==> src/rtl/modulo_registro_ataque.sv <==
// ============================================================================
// modulo_registro_ataque : debounced shot entry into the 35-cell attack matrix
// Rev 1.0
// ============================================================================
`default_nettype none

module modulo_registro_ataque #(
   parameter int DEB_CYCLES = 250000,
   parameter int CNT_W      = 6
) (
   input  logic             clk,
   input  logic             clr,
   input  logic             btn,
   input  logic             enable,
   input  logic [5:0]       hh2,
   input  logic [34:0]      m_po,
   output logic [34:0]      m_at,
   output logic [34:0]      m_hit,
   output logic [1:0]       result,
   output logic [CNT_W-1:0] shots,
   output logic [CNT_W-1:0] hits,
   output logic             game_over,
   output logic             busy
);

   localparam int c_DEB_W = (DEB_CYCLES > 1) ? $clog2(DEB_CYCLES) : 1;
   localparam logic [c_DEB_W-1:0] c_DEB_LAST = c_DEB_W'(DEB_CYCLES - 1);

   typedef enum logic [1:0] {
      S_IDLE     = 2'd0,
      S_EVAL     = 2'd1,
      S_UPDATE   = 2'd2,
      S_WAIT_REL = 2'd3
   } state_t;

   state_t               r_state;
   logic                 r_sync1, r_sync2;
   logic                 r_filt, r_filt_d, r_armed;
   logic [c_DEB_W-1:0]   r_deb_cnt;
   logic [34:0]          r_mask;
   logic                 r_valid, r_shot, r_ship;

   logic [2:0]           w_r, w_c;
   logic                 w_valid;
   logic [5:0]           w_lin, w_idx;
   logic [34:0]          w_mask;
   logic                 w_press;

   function automatic logic [CNT_W-1:0] f_sat_inc(input logic [CNT_W-1:0] v);
      return (&v) ? v : v + 1'b1;
   endfunction

   assign w_r     = hh2[5:3];
   assign w_c     = hh2[2:0];
   assign w_valid = (w_r != 3'd7) && (w_c <= 3'd4);
   assign w_lin   = {1'b0, w_r, 2'b00} + {3'b000, w_r} + {3'b000, w_c};
   assign w_idx   = 6'd34 - w_lin;
   // One-hot cell select; an invalid coordinate selects nothing.
   assign w_mask  = w_valid ? (35'd1 << w_idx) : 35'd0;

   // Only armed once the button has been seen released, so a button held
   // through clr cannot fire until it is let go and pressed again.
   assign w_press   = r_filt & ~r_filt_d & r_armed;
   assign game_over = (m_po != 35'd0) && ((m_po & ~m_hit) == 35'd0);
   assign busy      = (r_state != S_IDLE);

   always_ff @(posedge clk or posedge clr) begin
      if (clr) begin
         r_sync1   <= 1'b1;
         r_sync2   <= 1'b1;
         r_filt    <= 1'b0;
         r_filt_d  <= 1'b0;
         r_armed   <= 1'b0;
         r_deb_cnt <= '0;
      end else begin
         r_sync1  <= btn;
         r_sync2  <= r_sync1;
         r_filt_d <= r_filt;
         r_armed  <= r_armed | (~r_sync2 & ~r_filt);
         if (r_sync2 != r_filt) begin
            if (r_deb_cnt == c_DEB_LAST) begin
               r_filt    <= r_sync2;
               r_deb_cnt <= '0;
            end else begin
               r_deb_cnt <= r_deb_cnt + 1'b1;
            end
         end else begin
            r_deb_cnt <= '0;
         end
      end
   end

   // Shot decision is captured on entry to EVAL and committed on entry to
   // UPDATE, so results appear on the second edge after the press pulse.
   always_ff @(posedge clk or posedge clr) begin
      if (clr) begin
         r_state <= S_IDLE;
         r_mask  <= '0;
         r_valid <= 1'b0;
         r_shot  <= 1'b0;
         r_ship  <= 1'b0;
         m_at    <= '0;
         m_hit   <= '0;
         result  <= 2'b00;
         shots   <= '0;
         hits    <= '0;
      end else begin
         case (r_state)
            S_IDLE: begin
               if (w_press && enable && !game_over) begin
                  r_mask  <= w_mask;
                  r_valid <= w_valid;
                  r_shot  <= |(m_at & w_mask);
                  r_ship  <= |(m_po & w_mask);
                  r_state <= S_EVAL;
               end
            end
            S_EVAL: begin
               if (!r_valid || r_shot) begin
                  result <= 2'b11;
               end else if (r_ship) begin
                  m_at   <= m_at | r_mask;
                  m_hit  <= m_hit | r_mask;
                  result <= 2'b10;
                  shots  <= f_sat_inc(shots);
                  hits   <= f_sat_inc(hits);
               end else begin
                  m_at   <= m_at | r_mask;
                  result <= 2'b01;
                  shots  <= f_sat_inc(shots);
               end
               r_state <= S_UPDATE;
            end
            S_UPDATE: begin
               r_state <= S_WAIT_REL;
            end
            S_WAIT_REL: begin
               if (!r_filt) r_state <= S_IDLE;
            end
            default: begin
               r_state <= S_IDLE;
            end
         endcase
      end
   end

endmodule

`default_nettype wire

==> config.mk <==
export PLATFORM = ihp-sg13g2
export DESIGN_NAME = modulo_registro_ataque
export DESIGN_NICKNAME = d
export VERILOG_FILES = /design/src/rtl/modulo_registro_ataque.sv
export SDC_FILE = /design/constraint.sdc
export NUM_CORES = 1
export LEC_CHECK = 0
export ABC_CLOCK_PERIOD_IN_PS = 3700
export BUFFER_PORTS_ARGS = -buffer_cell sg13g2_buf_2
export CAP_MARGIN = 20
export CORE_UTILIZATION = 42
export CTS_CLUSTER_DIAMETER = 50
export DETAILED_ROUTE_END_ITERATION = 8
export RECOVER_POWER = 100
export SETUP_SLACK_MARGIN = 0.2
export SYNTH_ARGS = -nofsm -noshare
export SYNTH_HDL_FRONTEND = slang
export SYNTH_SLANG_ARGS = --single-unit
==> constraint.sdc <==
create_clock -name clk -period 3.7 [get_ports clk]
set_clock_uncertainty 0.2 [all_clocks]
set_input_delay 0.185 -clock clk [delete_from_list [all_inputs] [get_ports clk]]
set_output_delay 0.185 -clock clk [all_outputs]
set_load 0.03 [all_outputs]
Word level (Yosys, flattened, before mapping)
Index checks and enable logic that the tools add are counted.
- add/sub/neg operators: 6
- magnitude comparators: 1
- equality and inequality tests: 8
- shift-type cells: 1
- mux-type cells: 8
- bitwise operators: 16
- reduce and logical (&&, ||, !) cells: 22
- operator list (kind ; count):
    35-bit AND ; 3
    35-bit bitwise OR ; 2
    35-bit OR reduction ; 2
    18-bit two-way mux ; 2
    35-bit logical NOT ; 1
    35-bit two-way mux ; 1
    35-bit NOT ; 1
    35-bit nonzero test ; 1
    1-bit by 6-bit left shift with 35-bit output (first input constant) ; 1
    18-bit by 1-bit adder with 18-bit output (second input constant) ; 1
    18-bit equality test (second input constant) ; 1
    6-bit by 1-bit adder with 6-bit output (second input constant) ; 2
    6-bit AND reduction ; 2
    2-bit two-way mux ; 4
    2-bit one-hot mux with 4 select lines ; 1
    2-bit AND reduction ; 4
    5-bit by 3-bit adder with 6-bit output ; 1
    6-bit by 3-bit adder with 6-bit output ; 1
    1-bit NOT ; 6
    3-bit AND reduction ; 2
    6-bit subtractor (first input constant) ; 1
    2-bit equality test (second input constant) ; 2
    1-bit logical AND ; 4
    2-bit != test (second input constant) ; 2
    other kinds (11) ; 14
- bits in registers: 147
- input port bits: 45
- output and inout bits: 86
- logic and storage cells: 78

Longest topological paths before layout
Gate-level depths: netlist of run 1.
- depth after elaboration: 8
- gate-level depth with buffers: 9
- gate-level depth less buffers: 6

Least setup slack after synthesis of run 1
No wires, ideal clock.
- path kind: reg2reg
- start: register m_hit[25]
- end: register r_mask[7]
- setup time: 119 ps
- arrival time: 1439 ps
- data required time: 3381 ps
- setup slack: 1942 ps
- cell stages (with the launch flop): 9
- path buffers: 2
- clock period less this slack: 1758 ps
- cell sequence: dfrbpq_1 nor2b_1 nor4_1 nand4_1 nor4_2 nor3_2 buf_8 buf_8 mux2_1
- word-level cells in the longest chain between the ends: 7
- ends and longest elaborated chain (element ; line ; text):
    from (decl) ; 18 ; output logic [34:0] m_hit,
    from (signal assigned) ; 123 ; m_hit <= m_hit | r_mask;
    35-bit NOT ; 64 ; assign game_over = (m_po != 35'd0) && ((m_po & ~m_hit) == 35'd0);
    35-bit AND ; 64 ;
    35-bit logical NOT ; 64 ;
    1-bit logical AND ; 64 ;
    via game_over ; 22 ; output logic game_over,
    1-bit logical NOT ; 110 ; if (w_press && enable && !game_over) begin
    1-bit logical AND ; 110 ;
    2-bit AND reduction (no source line) ; n/a ;
    to (signal assigned) ; 111 ; r_mask <= w_mask;
    to (decl) ; 40 ; logic [34:0] r_mask;
The timed path passes the listed nets, and every way through them passes these cells.
A chain may end at the register's enable or synchronous reset.

Worst setup path after layout of run 1
- start: register m_hit[25]
- end: register r_mask[1]
- word-level cells in the longest chain between the ends: 7
- ends and longest elaborated chain (element ; line):
    35-bit NOT ; 64
    35-bit AND ; 64
    35-bit logical NOT ; 64
    1-bit logical AND ; 64
    1-bit logical NOT ; 110
    1-bit logical AND ; 110
    2-bit AND reduction (no source line) ; n/a
Every way passes these cells.

==> out/qor.yml, run 1 <==
status: "complete, but fails checks"
violations: "max-fanout violations"
antenna_cells: 0
synth_nets: 695
drt-vias-per-instance: 6.66
wl_um: 31200
htreeDepth: 5
path_delay_family: "simple AND/OR/NAND/NOR gates"
wl_metal2_um: 15200
initial_core_util_pct: 43.0
ys_seq_elements: 147
max_freq_mhz: 446
path_clk_slew_ns: 0.03
nWellTaps: 0
path_max_fanout: 8
wl_metal4_um: 1200
avgSynthCellArea_um2: 19.5
rsz0062_at_grt: "no"
grt_max_degree: 17
synth_area_mm2: 0.0127
min_period_ns: 2.24
hp-class: "input port to register"
tightest_slew_ns: 0.494
first_global_vias: 6151
die_area_mm2: 0.0435
rr_worst_depth: 8
grt_overflow_total: 0
cp.required_ns: 3.75
cts_tree: "built"
die_w_um: 209
ios: 131
seq_area_frac_synth_pct: 56.8
synthDistinctLibCells: 32
r2r-end: "r_mask[1]$_DFFE_PP0P_"
ys_warn_count: 1
vias: 5808
cp.depth: 8
cap_violations: 0
num_rows: 45
cp.buffers_inverters: 2
grt_antenna_before_repair: 0
clkSinkCount: 147
detailed_place_hpwl_um: 24700
clk_path_buf_depth: 3
cp-start-kind: "register"
wl_metal3_um: 14700
path_class: "register to register"
postCtsHoldBufs: 6
drive_above_1_share_pct: 10.8
final-hold-violation-count: 0
core-area_mm2: 0.0295
ir_drop_mv: 3.70
gp_congestion: 0.602
grtUsageTotal_pct: 9.74
dr.first_iter.drc_count: 446
dr.pass1.iters: 5
slowest_stage: "nor4_1"
max-slew-margin-rel_pct: 80.3
root_buffer: "buf_8"
grt_pass1_wl_um: 46900
fin_nets: 906
crit_path_max_incr_delay_ns: 0.41
avgRoutedWirePerCell_um: 35.7
period_share_pct: 60.6
power.total_w: 0.00413
drv_fanout: 1
crit_end: "r_mask[1]$_DFFE_PP0P_"
port_buffers: 130
regToRegStartpoint: "m_hit[25]$_DFFE_PP0P_"
antenna_left: 0
cts_setup_buffers: 0
critPathArrivalTime_ns: 2.29
crit_path_end_kind: "register"
drcViolationCount: 0
ff2ff_setup_slack_ns: 1.46
p_per_area_mw_per_mm2: 269
cts_buffers: 49
die_h_um: 209
clkLatencyLatePin_ns: 0.37
ctsResizeCount: 0
path_cells: "nor2b_1 -> nor4_1 -> nand4_1 -> nor4_1 -> nor3_1 -> buf_1 -> buf_1 -> mux2_1"
setup_viol: 0
maxSlewViolCount: 0
syn_to_final_growth_pct: 21.4
crit_start: "m_hit[25]$_DFFE_PP0P_"
syn_inst: 650
power.leakage_nw: 973
tns_ns: 0
worst reg2reg max path, stage delays in order (launching register included):
cell and delay, ns:
dfrbpq_1 0.21, nor2b_1 0.05, nor4_1 0.16, nand4_1 0.18
nor4_1 0.41, nor3_1 0.29, buf_1 0.22, buf_1 0.22
mux2_1 0.18
worst min path at each step:
stage	from	to	slack [ns]	cells after the start
6_report	hh2[1]	r_mask[13]$_DFFE_PP0P_	0.04	4
5_1_grt	hh2[1]	r_mask[14]$_DFFE_PP0P_	0.03	4
4_1_cts	hh2[1]	r_mask[13]$_DFFE_PP0P_	0.02	4
3_5_place_dp	r_sync1$_DFF_PP1_	r_sync2$_DFF_PP1_	-0.01	0
3_3_place_gp	r_sync1$_DFF_PP1_	r_sync2$_DFF_PP1_	-0.01	0
2_1_floorplan	r_sync1$_DFF_PP1_	r_sync2$_DFF_PP1_	-0.02	0
cell type report:
class | instances | area (um^2)
Timing Repair Buffer | 195 | 1550
Inverter | 34 | 185
Clock buffer | 49 | 1500
Clock inverter | 13 | 70.8
Sequential cell | 147 | 7200
Multi-Input combinational cell | 434 | 4870
Fill cell | 1649 | 14100
kinds of logic after synthesis:
group | count (synthesis) | synth area share [%]
buffers and inverters | 69 | 4.41
muxes | 51 | 7.30
AOI/OAI and AO/OA | 112 | 10.5
xor gates and xnor gates | 26 | 2.98
and+or+nand+nor | 245 | 17.9
DFF | 147 | 56.8
per-stage QoR:
stage | std cells | hold WS, ns | setup slack [ns] | cell area (um^2) | utilization (%)
floorplan | 650 | -0.0164 | 0.601 | 12700 | -
global placement | 804 | -0.0128 | 1.59 | 13900 | 47.2
detailed placement | 804 | -0.0136 | 1.56 | 13900 | 47.2
CTS | 872 | 0.0244 | 1.67 | 15600 | 52.8
global route | 872 | 0.0347 | 1.29 | 15400 | 52.2
finish | 872 | 0.0430 | 1.46 | 15400 | 52.2
cells in the final DEF, fill, tap and decap left out, drive strengths merged, types with 12 or more instances in the layout:
cell type and n:
nor2b 33, a22oi 16, mux2 51, nor4 25
inv 47, a21o 75, nor2 58, nand3 27
nand2 27, dfrbpq 147, nand4 29, buf 238
xnor2 15, nor3 12
state kept, by name, summed over array words and instances (netlist names):
name,flops
r_filt_d,1
r_shot,1
r_state,2
r_ship,1
r_deb_cnt,18
m_hit,35
r_mask,35
r_sync2,1
m_at,35
r_valid,1
result,2
r_sync1,1
shots,6
hits,6
r_filt,1
r_armed,1
layer usage:
| layer | vias to the layer above | track usage (%) | part of all wire, % |
|---|---|---|---|
| Metal1 | 2837 | - | - |
| Metal2 | 2754 | 23.1 | 49 |
| Metal3 | 196 | 16.3 | 47 |
| Metal4 | 21 | 0.255 | 3.9 |
| Metal5 | - | 0 | 0.47 |
where the power goes:
part | internal (W) | switching (W)
registers | 0.00215 | 0.00000214
clock network | 0.00129 | 0.000563
logic | 0.0000446 | 0.0000784
total | 0.00349 | 0.000644
cells in the mapped netlist:
library cell  count  area (um^2)
a21o_1           75          953
a21oi_1           9         81.6
a221oi_1          3         43.5
a22oi_1          16          174
and2_1           11         99.8
and3_1            3         38.1
and4_1            5         72.6
buf_1            16          116
buf_16            1         45.4
buf_2            14          127
buf_4             1         14.5
buf_8             3         70.8
dfrbpq_1        147         7200
inv_1            34          185
mux2_1           51          925
nand2_1          27          196
nand2b_1          7         63.5
nand3_1          27          245
nand3b_1          3         38.1
nand4_1          29          316
nor2_1           55          399
nor2_2            3         32.7
nor2b_1          33          299
nor3_1            9         81.6
nor3_2            3         49.0
nor4_1           23          250
nor4_2            2         43.5
o21ai_1           9         81.6
or2_1             4         36.3
or3_1             1         12.7
xnor2_1          15          218
xor2_1           11          160
Note: power is estimated with default switching activity, not from simulation.
==> run 2, diff against run 1 <==
--- a/config.mk
+++ b/config.mk
@@ -5,12 +5,13 @@
 export SDC_FILE = /design/constraint.sdc
 export NUM_CORES = 1
 export LEC_CHECK = 0
-export ABC_CLOCK_PERIOD_IN_PS = 3700
+export ABC_CLOCK_PERIOD_IN_PS = 1880
 export BUFFER_PORTS_ARGS = -buffer_cell sg13g2_buf_2
 export CAP_MARGIN = 20
 export CORE_UTILIZATION = 42
 export CTS_CLUSTER_DIAMETER = 50
 export DETAILED_ROUTE_END_ITERATION = 8
+export PLACE_DENSITY = 0.66
 export RECOVER_POWER = 100
 export SETUP_SLACK_MARGIN = 0.2
 export SYNTH_ARGS = -nofsm -noshare
==> constraint.sdc (replaced) <==
create_clock -name clk -period 1.88 [get_ports clk]
set_clock_uncertainty 0.2 [all_clocks]
set_input_delay 0.094 -clock clk [delete_from_list [all_inputs] [get_ports clk]]
set_output_delay 0.094 -clock clk [all_outputs]
set_load 0.03 [all_outputs]
==> out/qor.yml, run 2 (same netlist as run 1, synthesis figures left out) <==
vias: 6028  # +3.8%
grt_pass1_wl_um: 47800  # +2.0%
crit_path_max_incr_delay_ns: 0.19  # -0.22 ns
maxSlewViolCount: 0  # unchanged
place_area_mm2: 0.0141  # +1.1%
path_cells: "nor2b_1 -> nor4_2 -> nand4_1 -> nor4_2 -> buf_1 -> nor3_2 -> buf_8 -> buf_1 -> mux2_1"
drive_above_1_share_pct: 14.8  # +4.1 points
period_share_pct: 92.6  # +32 points
power.leakage_nw: 947  # -2.7%
detailed_place_hpwl_um: 25800  # +4.7%
die_area_mm2: 0.0435  # unchanged
fin_nets: 942  # +4.0%
final_common_cell: "buf_1"
status: "complete, but fails checks"
core-area_mm2: 0.0295  # unchanged
hp-start: "m_po[29]"
cap_violations: 0  # unchanged
wl_metal3_um: 15600  # +6.7%
hold_end: "r_ship$_DFFE_PP0P_"
grtUsageTotal_pct: 9.98  # +0.24 points
cts_buffers: 49  # unchanged
final_cells: 910  # +4.4%
clk_path_buf_depth: 3  # unchanged
slowest_stage: "nand4_1"
path_class: "register to register"
avgRoutedWirePerCell_um: 35.8  # about the same
regToRegStartpoint: "m_hit[9]$_DFFE_PP0P_"
violations: "max-fanout violations"
fin_area_mm2: 0.0159  # +3.4%
grt_antenna_before_repair: 0  # unchanged
drt-vias-per-instance: 6.62  # -0.55%
num_rows: 45  # unchanged
grt_overflow_total: 0  # unchanged
nWellTaps: 0  # unchanged
htreeDepth: 5  # unchanged
final-hold-violation-count: 0  # unchanged
hp-class: "input port to register"
cts_tree: "built"
ff2ff_setup_slack_ns: 0.14  # -1.32 ns
dpl.cell_count: 816  # +1.5%
max_freq_mhz: 574  # +29%
drcViolationCount: 0  # unchanged
grt_max_degree: 17  # unchanged
final_cell_mix: "168 x buf_1, 125 x dfrbpq_1, 75 x a21o_1"
die_w_um: 209  # unchanged
first_global_vias: 6245  # +1.5%
die_h_um: 209  # unchanged
gp_congestion: 0.611  # +1.5%
min_period_ns: 1.74  # -0.499 ns
wl_metal2_um: 15200  # +0.57%
r2r-end: "r_mask[24]$_DFFE_PP0P_"
wl_metal4_um: 1500  # +25%
tns_ns: 0  # unchanged
ios: 131  # unchanged
p_per_area_mw_per_mm2: 514  # +92%
critPathArrivalTime_ns: 1.79  # -0.50 ns
path_max_fanout: 8  # unchanged
highest_layer: "Metal5"
syn_to_final_growth_pct: 25.6
dr.first_iter.drc_count: 348  # -22%
max-slew-margin-rel_pct: 84.8  # +4.5 points
largestRegisters: "m_at: 35 flops, m_hit: 35 flops, r_mask: 35 flops"
rsz0062_at_grt: "yes"
wl_um: 32500  # +4.4%
initial_core_util_pct: 43.0  # unchanged
tightest_slew_ns: 0.381  # -0.113 ns
setup_viol: 0  # unchanged
crit_path_end_kind: "register"
antenna_left: 0  # unchanged
antenna_cells: 0  # unchanged
port_buffers: 130  # unchanged
path_clk_slew_ns: 0.03  # about the same
cp.required_ns: 1.93  # -1.82 ns
clkSinkCount: 147  # unchanged
final_util_pct: 54.0  # +1.8 points
clkLatencyLatePin_ns: 0.38  # about the same
root_buffer: "buf_8"
drv_fanout: 1  # unchanged
rr_worst_depth: 9  # +1
cp-start-kind: "register"
dr.pass1.iters: 5  # unchanged
hold_path_depth: 6  # +2
ir_drop_mv: 13.3  # +260%
-- run 2: routing by layer --
layer   global-route usage, %  vias up
Metal2                   22.6     2865
Metal4                  0.419        8
Metal5                 0.0654        -
Metal1                      -     2920
Metal3                   17.3      235
-- run 2: worst max path at each step --
stage | slack, ns | depth (start not counted) | startpoint | endpoint
4_1_cts | 0.15 | 6 | m_hit[27]$_DFFE_PP0P_ | game_over
6_report | 0.14 | 9 | m_hit[9]$_DFFE_PP0P_ | r_mask[24]$_DFFE_PP0P_
3_3_place_gp | 0.13 | 9 | m_po[14] | r_mask[9]$_DFFE_PP0P_
3_5_place_dp | 0.09 | 9 | m_po[2] | r_mask[18]$_DFFE_PP0P_
5_1_grt | 0.06 | 9 | m_hit[33]$_DFFE_PP0P_ | r_mask[24]$_DFFE_PP0P_
2_1_floorplan | 0.20 | 8 | m_hit[9]$_DFFE_PP0P_ | r_mask[7]$_DFFE_PP0P_
-- run 2: where the power goes --
group,internal (W),switching [W]
logic,0.000100,0.000169
clock network,0.00255,0.00112
registers,0.00423,0.00000441
-- run 2: stage by stage --
step,setup WS (ns),hold slack [ns],total power [W]
CTS,0.151,0.00117,0.00819
finish,0.138,0.0330,0.00818
floorplan,0.202,-0.0552,0.00440
detailed placement,0.0870,-0.0121,0.00451
global route,0.0590,0.00600,0.00837
global placement,0.127,-0.0102,0.00451
-- run 2: critical path: cells and delay by family (launching register included) --
kind,cells,cell delay (ns)
buffers and inverters,3,0.40
DFF,1,0.18
muxes,1,0.19
and+or+nand+nor,5,0.65
-- run 2: timing repair --
item | CTS | global route
gates resized for setup | 7 | 25
setup buffers | 1 | 15
hold buffers | 14 | 0
pin swaps | 2 | 8
endpoints found under the hold margin | 48 | 0
cloned | 0 | 0
setup endpoints to repair | 14 | 87
-- run 2: final cells by class --
cell class | count | area [um^2]
clock buffers | 51 | 1520
clock inverters | 13 | 70.8
flip-flops and latches | 147 | 7240
inverters | 34 | 187
fillers | 1626 | 13600
repair buffers | 231 | 1950
multi-input cells | 434 | 4950
==> run 3, diff against run 2 <==
--- a/config.mk
+++ b/config.mk
@@ -8,10 +8,12 @@
 export ABC_CLOCK_PERIOD_IN_PS = 1880
 export BUFFER_PORTS_ARGS = -buffer_cell sg13g2_buf_2
 export CAP_MARGIN = 20
-export CORE_UTILIZATION = 42
+export CELL_PAD_IN_SITES_DETAIL_PLACEMENT = 1
+export CELL_PAD_IN_SITES_GLOBAL_PLACEMENT = 1
+export CORE_UTILIZATION = 41
 export CTS_CLUSTER_DIAMETER = 50
 export DETAILED_ROUTE_END_ITERATION = 8
-export PLACE_DENSITY = 0.66
+export PLACE_DENSITY_LB_ADDON = 0.1
 export RECOVER_POWER = 100
 export SETUP_SLACK_MARGIN = 0.2
 export SYNTH_ARGS = -nofsm -noshare
==> out/qor.yml, run 3 (same netlist as run 1, synthesis figures left out) <==
core-area_mm2: 0.0305  # +3.4%
syn_to_final_growth_pct: 25.6  # about the same
cts_tree: "built"
clkSinkCount: 147  # unchanged
cp.required_ns: 1.59  # -0.34 ns
port_buffers: 130  # unchanged
num_rows: 46  # +2.2%
vias: 5997  # -0.51%
initial_core_util_pct: 41.6  # -1.4 points
violations: "max-fanout violations"
max-slew-margin-rel_pct: 82.3  # -2.5 points
crit_start: "m_hit[9]$_DFFE_PP0P_"
regToRegStartpoint: "m_hit[9]$_DFFE_PP0P_"
dpl.cell_count: 826  # +1.2%
antenna_left: 0  # unchanged
tightest_slew_ns: 0.444  # +0.0629 ns
max_freq_mhz: 570  # -0.75%
hp-start: "hh2[3]"
dr.first_iter.drc_count: 335  # -3.7%
die_w_um: 211  # +1.0%
antenna_cells: 0  # unchanged
ir_drop_mv: 24.0  # +81%
use_metal2_pct: 25.7  # +3.0 points
grtUsageTotal_pct: 10.4  # +0.40 points
grt.busiest_layer: "Metal2"
first_global_vias: 6408  # +2.6%
clkLatencyLatePin_ns: 0.37  # about the same
period_share_pct: 93.3  # +0.70 points
final-hold-violation-count: 0  # unchanged
final_cells: 912  # +0.22%
grt_overflow_total: 0  # unchanged
htreeDepth: 5  # unchanged
grt_max_degree: 17  # unchanged
p_per_area_mw_per_mm2: 515  # +0.15%
tns_ns: 0  # unchanged
dr.pass1.iters: 5  # unchanged
ios: 131  # unchanged
grtUsagemetal4_pct: 0.0200  # -0.40 points
hp-class: "input port to register"
die_area_mm2: 0.0444  # +2.0%
drv_fanout: 1  # unchanged
final_cell_mix: "174 x buf_1, 125 x dfrbpq_1, 75 x a21o_1"
drcViolationCount: 0  # unchanged
grt_antenna_before_repair: 0  # unchanged
min_period_ns: 1.75  # +0.0131 ns
final_common_cell: "buf_1"
nWellTaps: 0  # unchanged
drive_above_1_share_pct: 15.4  # +0.52 points
fin_nets: 943  # +0.11%
detailed_place_hpwl_um: 27400  # +6.0%
path_class: "register to primary output"
cap_violations: 0  # unchanged
drt-vias-per-instance: 6.58  # -0.73%
largestRegisters: "m_at: 35 flops, m_hit: 35 flops, r_mask: 35 flops"
clk_path_buf_depth: 3  # unchanged
grt_pass1_wl_um: 50700  # +6.2%
status: "complete, but fails checks"
root_buffer: "buf_8"
die_h_um: 211  # +1.0%
power.leakage_nw: 931  # -1.7%
cts_buffers: 49  # unchanged
gp_congestion: 0.512  # -16%
wl_um: 34600  # +6.5%
critPathArrivalTime_ns: 1.46  # -0.33 ns
avgRoutedWirePerCell_um: 38.0  # +6.3%
maxSlewViolCount: 0  # unchanged
path_max_fanout: 3  # -5
cp-start-kind: "register"
setup_viol: 0  # unchanged
rsz0062_at_grt: "yes"
crit_path_end_kind: "primary output"
path_clk_slew_ns: 0.03  # about the same
use_metal3_pct: 16.8  # -0.53 points
## run 3: area by class of cell
cell class	instances	area (um^2)
fillers	1978	14500
flip-flops and latches	147	7240
multi-input cells	434	4970
clock buffers	52	1530
repair buffers	232	1920
clock inverters	13	70.8
inverters	34	191
## run 3: timing repair
action | CTS | global route
gates resized for setup | 11 | 22
setup endpoints to repair | 2 | 39
setup buffers | 5 | 6
hold buffers | 10 | 0
pin swaps | 6 | 9
hold endpoints to repair | 35 | 0
## run 3: worst max-delay path: stages, from the launching register on
cell and delay, ns:
dfrbpq_2 0.19, nor2b_2 0.04, nor4_2 0.18, nand4_1 0.18, nor4_2 0.18, buf_1 0.19
buf_8 0.12
## run 3: where the power goes
part	internal, W	switching [W]
clock network	0.00256	0.00112
logic	0.000100	0.000177
registers	0.00423	0.00000427
## run 3: final timing paths
check / slack, ns / cells past startpoint / endpoint
setup / recovery: 0.13 / 6 / game_over
hold / removal: 0.03 / 5 / r_mask[29]$_DFFE_PP0P_
setup reg to reg: 0.14 / 9 / r_mask[24]$_DFFE_PP0P_
hold reg to reg: 0.08 / 1 / r_armed$_DFF_PP0_
max in group asynchronous: 0.56 / 6 / m_at[20]$_DFFE_PP0P_
min in group asynchronous: 0.39 / 4 / m_hit[33]$_DFFE_PP0P_
## run 3: through the flow
| stage | hold WS, ns | power, W | util [%] | setup WS [ns] | cell area (um^2) |
|---|---|---|---|---|---|
| floorplan | -0.0552 | 0.00440 | - | 0.202 | 12700 |
| global placement | -0.0133 | 0.00452 | 46.5 | 0.148 | 14200 |
| detailed placement | -0.00868 | 0.00453 | 46.5 | 0.134 | 14200 |
| CTS | 0.00398 | 0.00822 | 52.6 | 0.187 | 16000 |
| global route | 0.0123 | 0.00839 | 52.2 | 0.0631 | 15900 |
| finish | 0.0319 | 0.00820 | 52.2 | 0.125 | 15900 |
## run 3: routing by layer
layer	up-vias	wire, um	part of all wire [%]
Metal1	2919	-	-
Metal2	2930	17800	51
Metal3	146	15800	46
Metal4	2	1000	2.9
Metal5	-	40	0.12
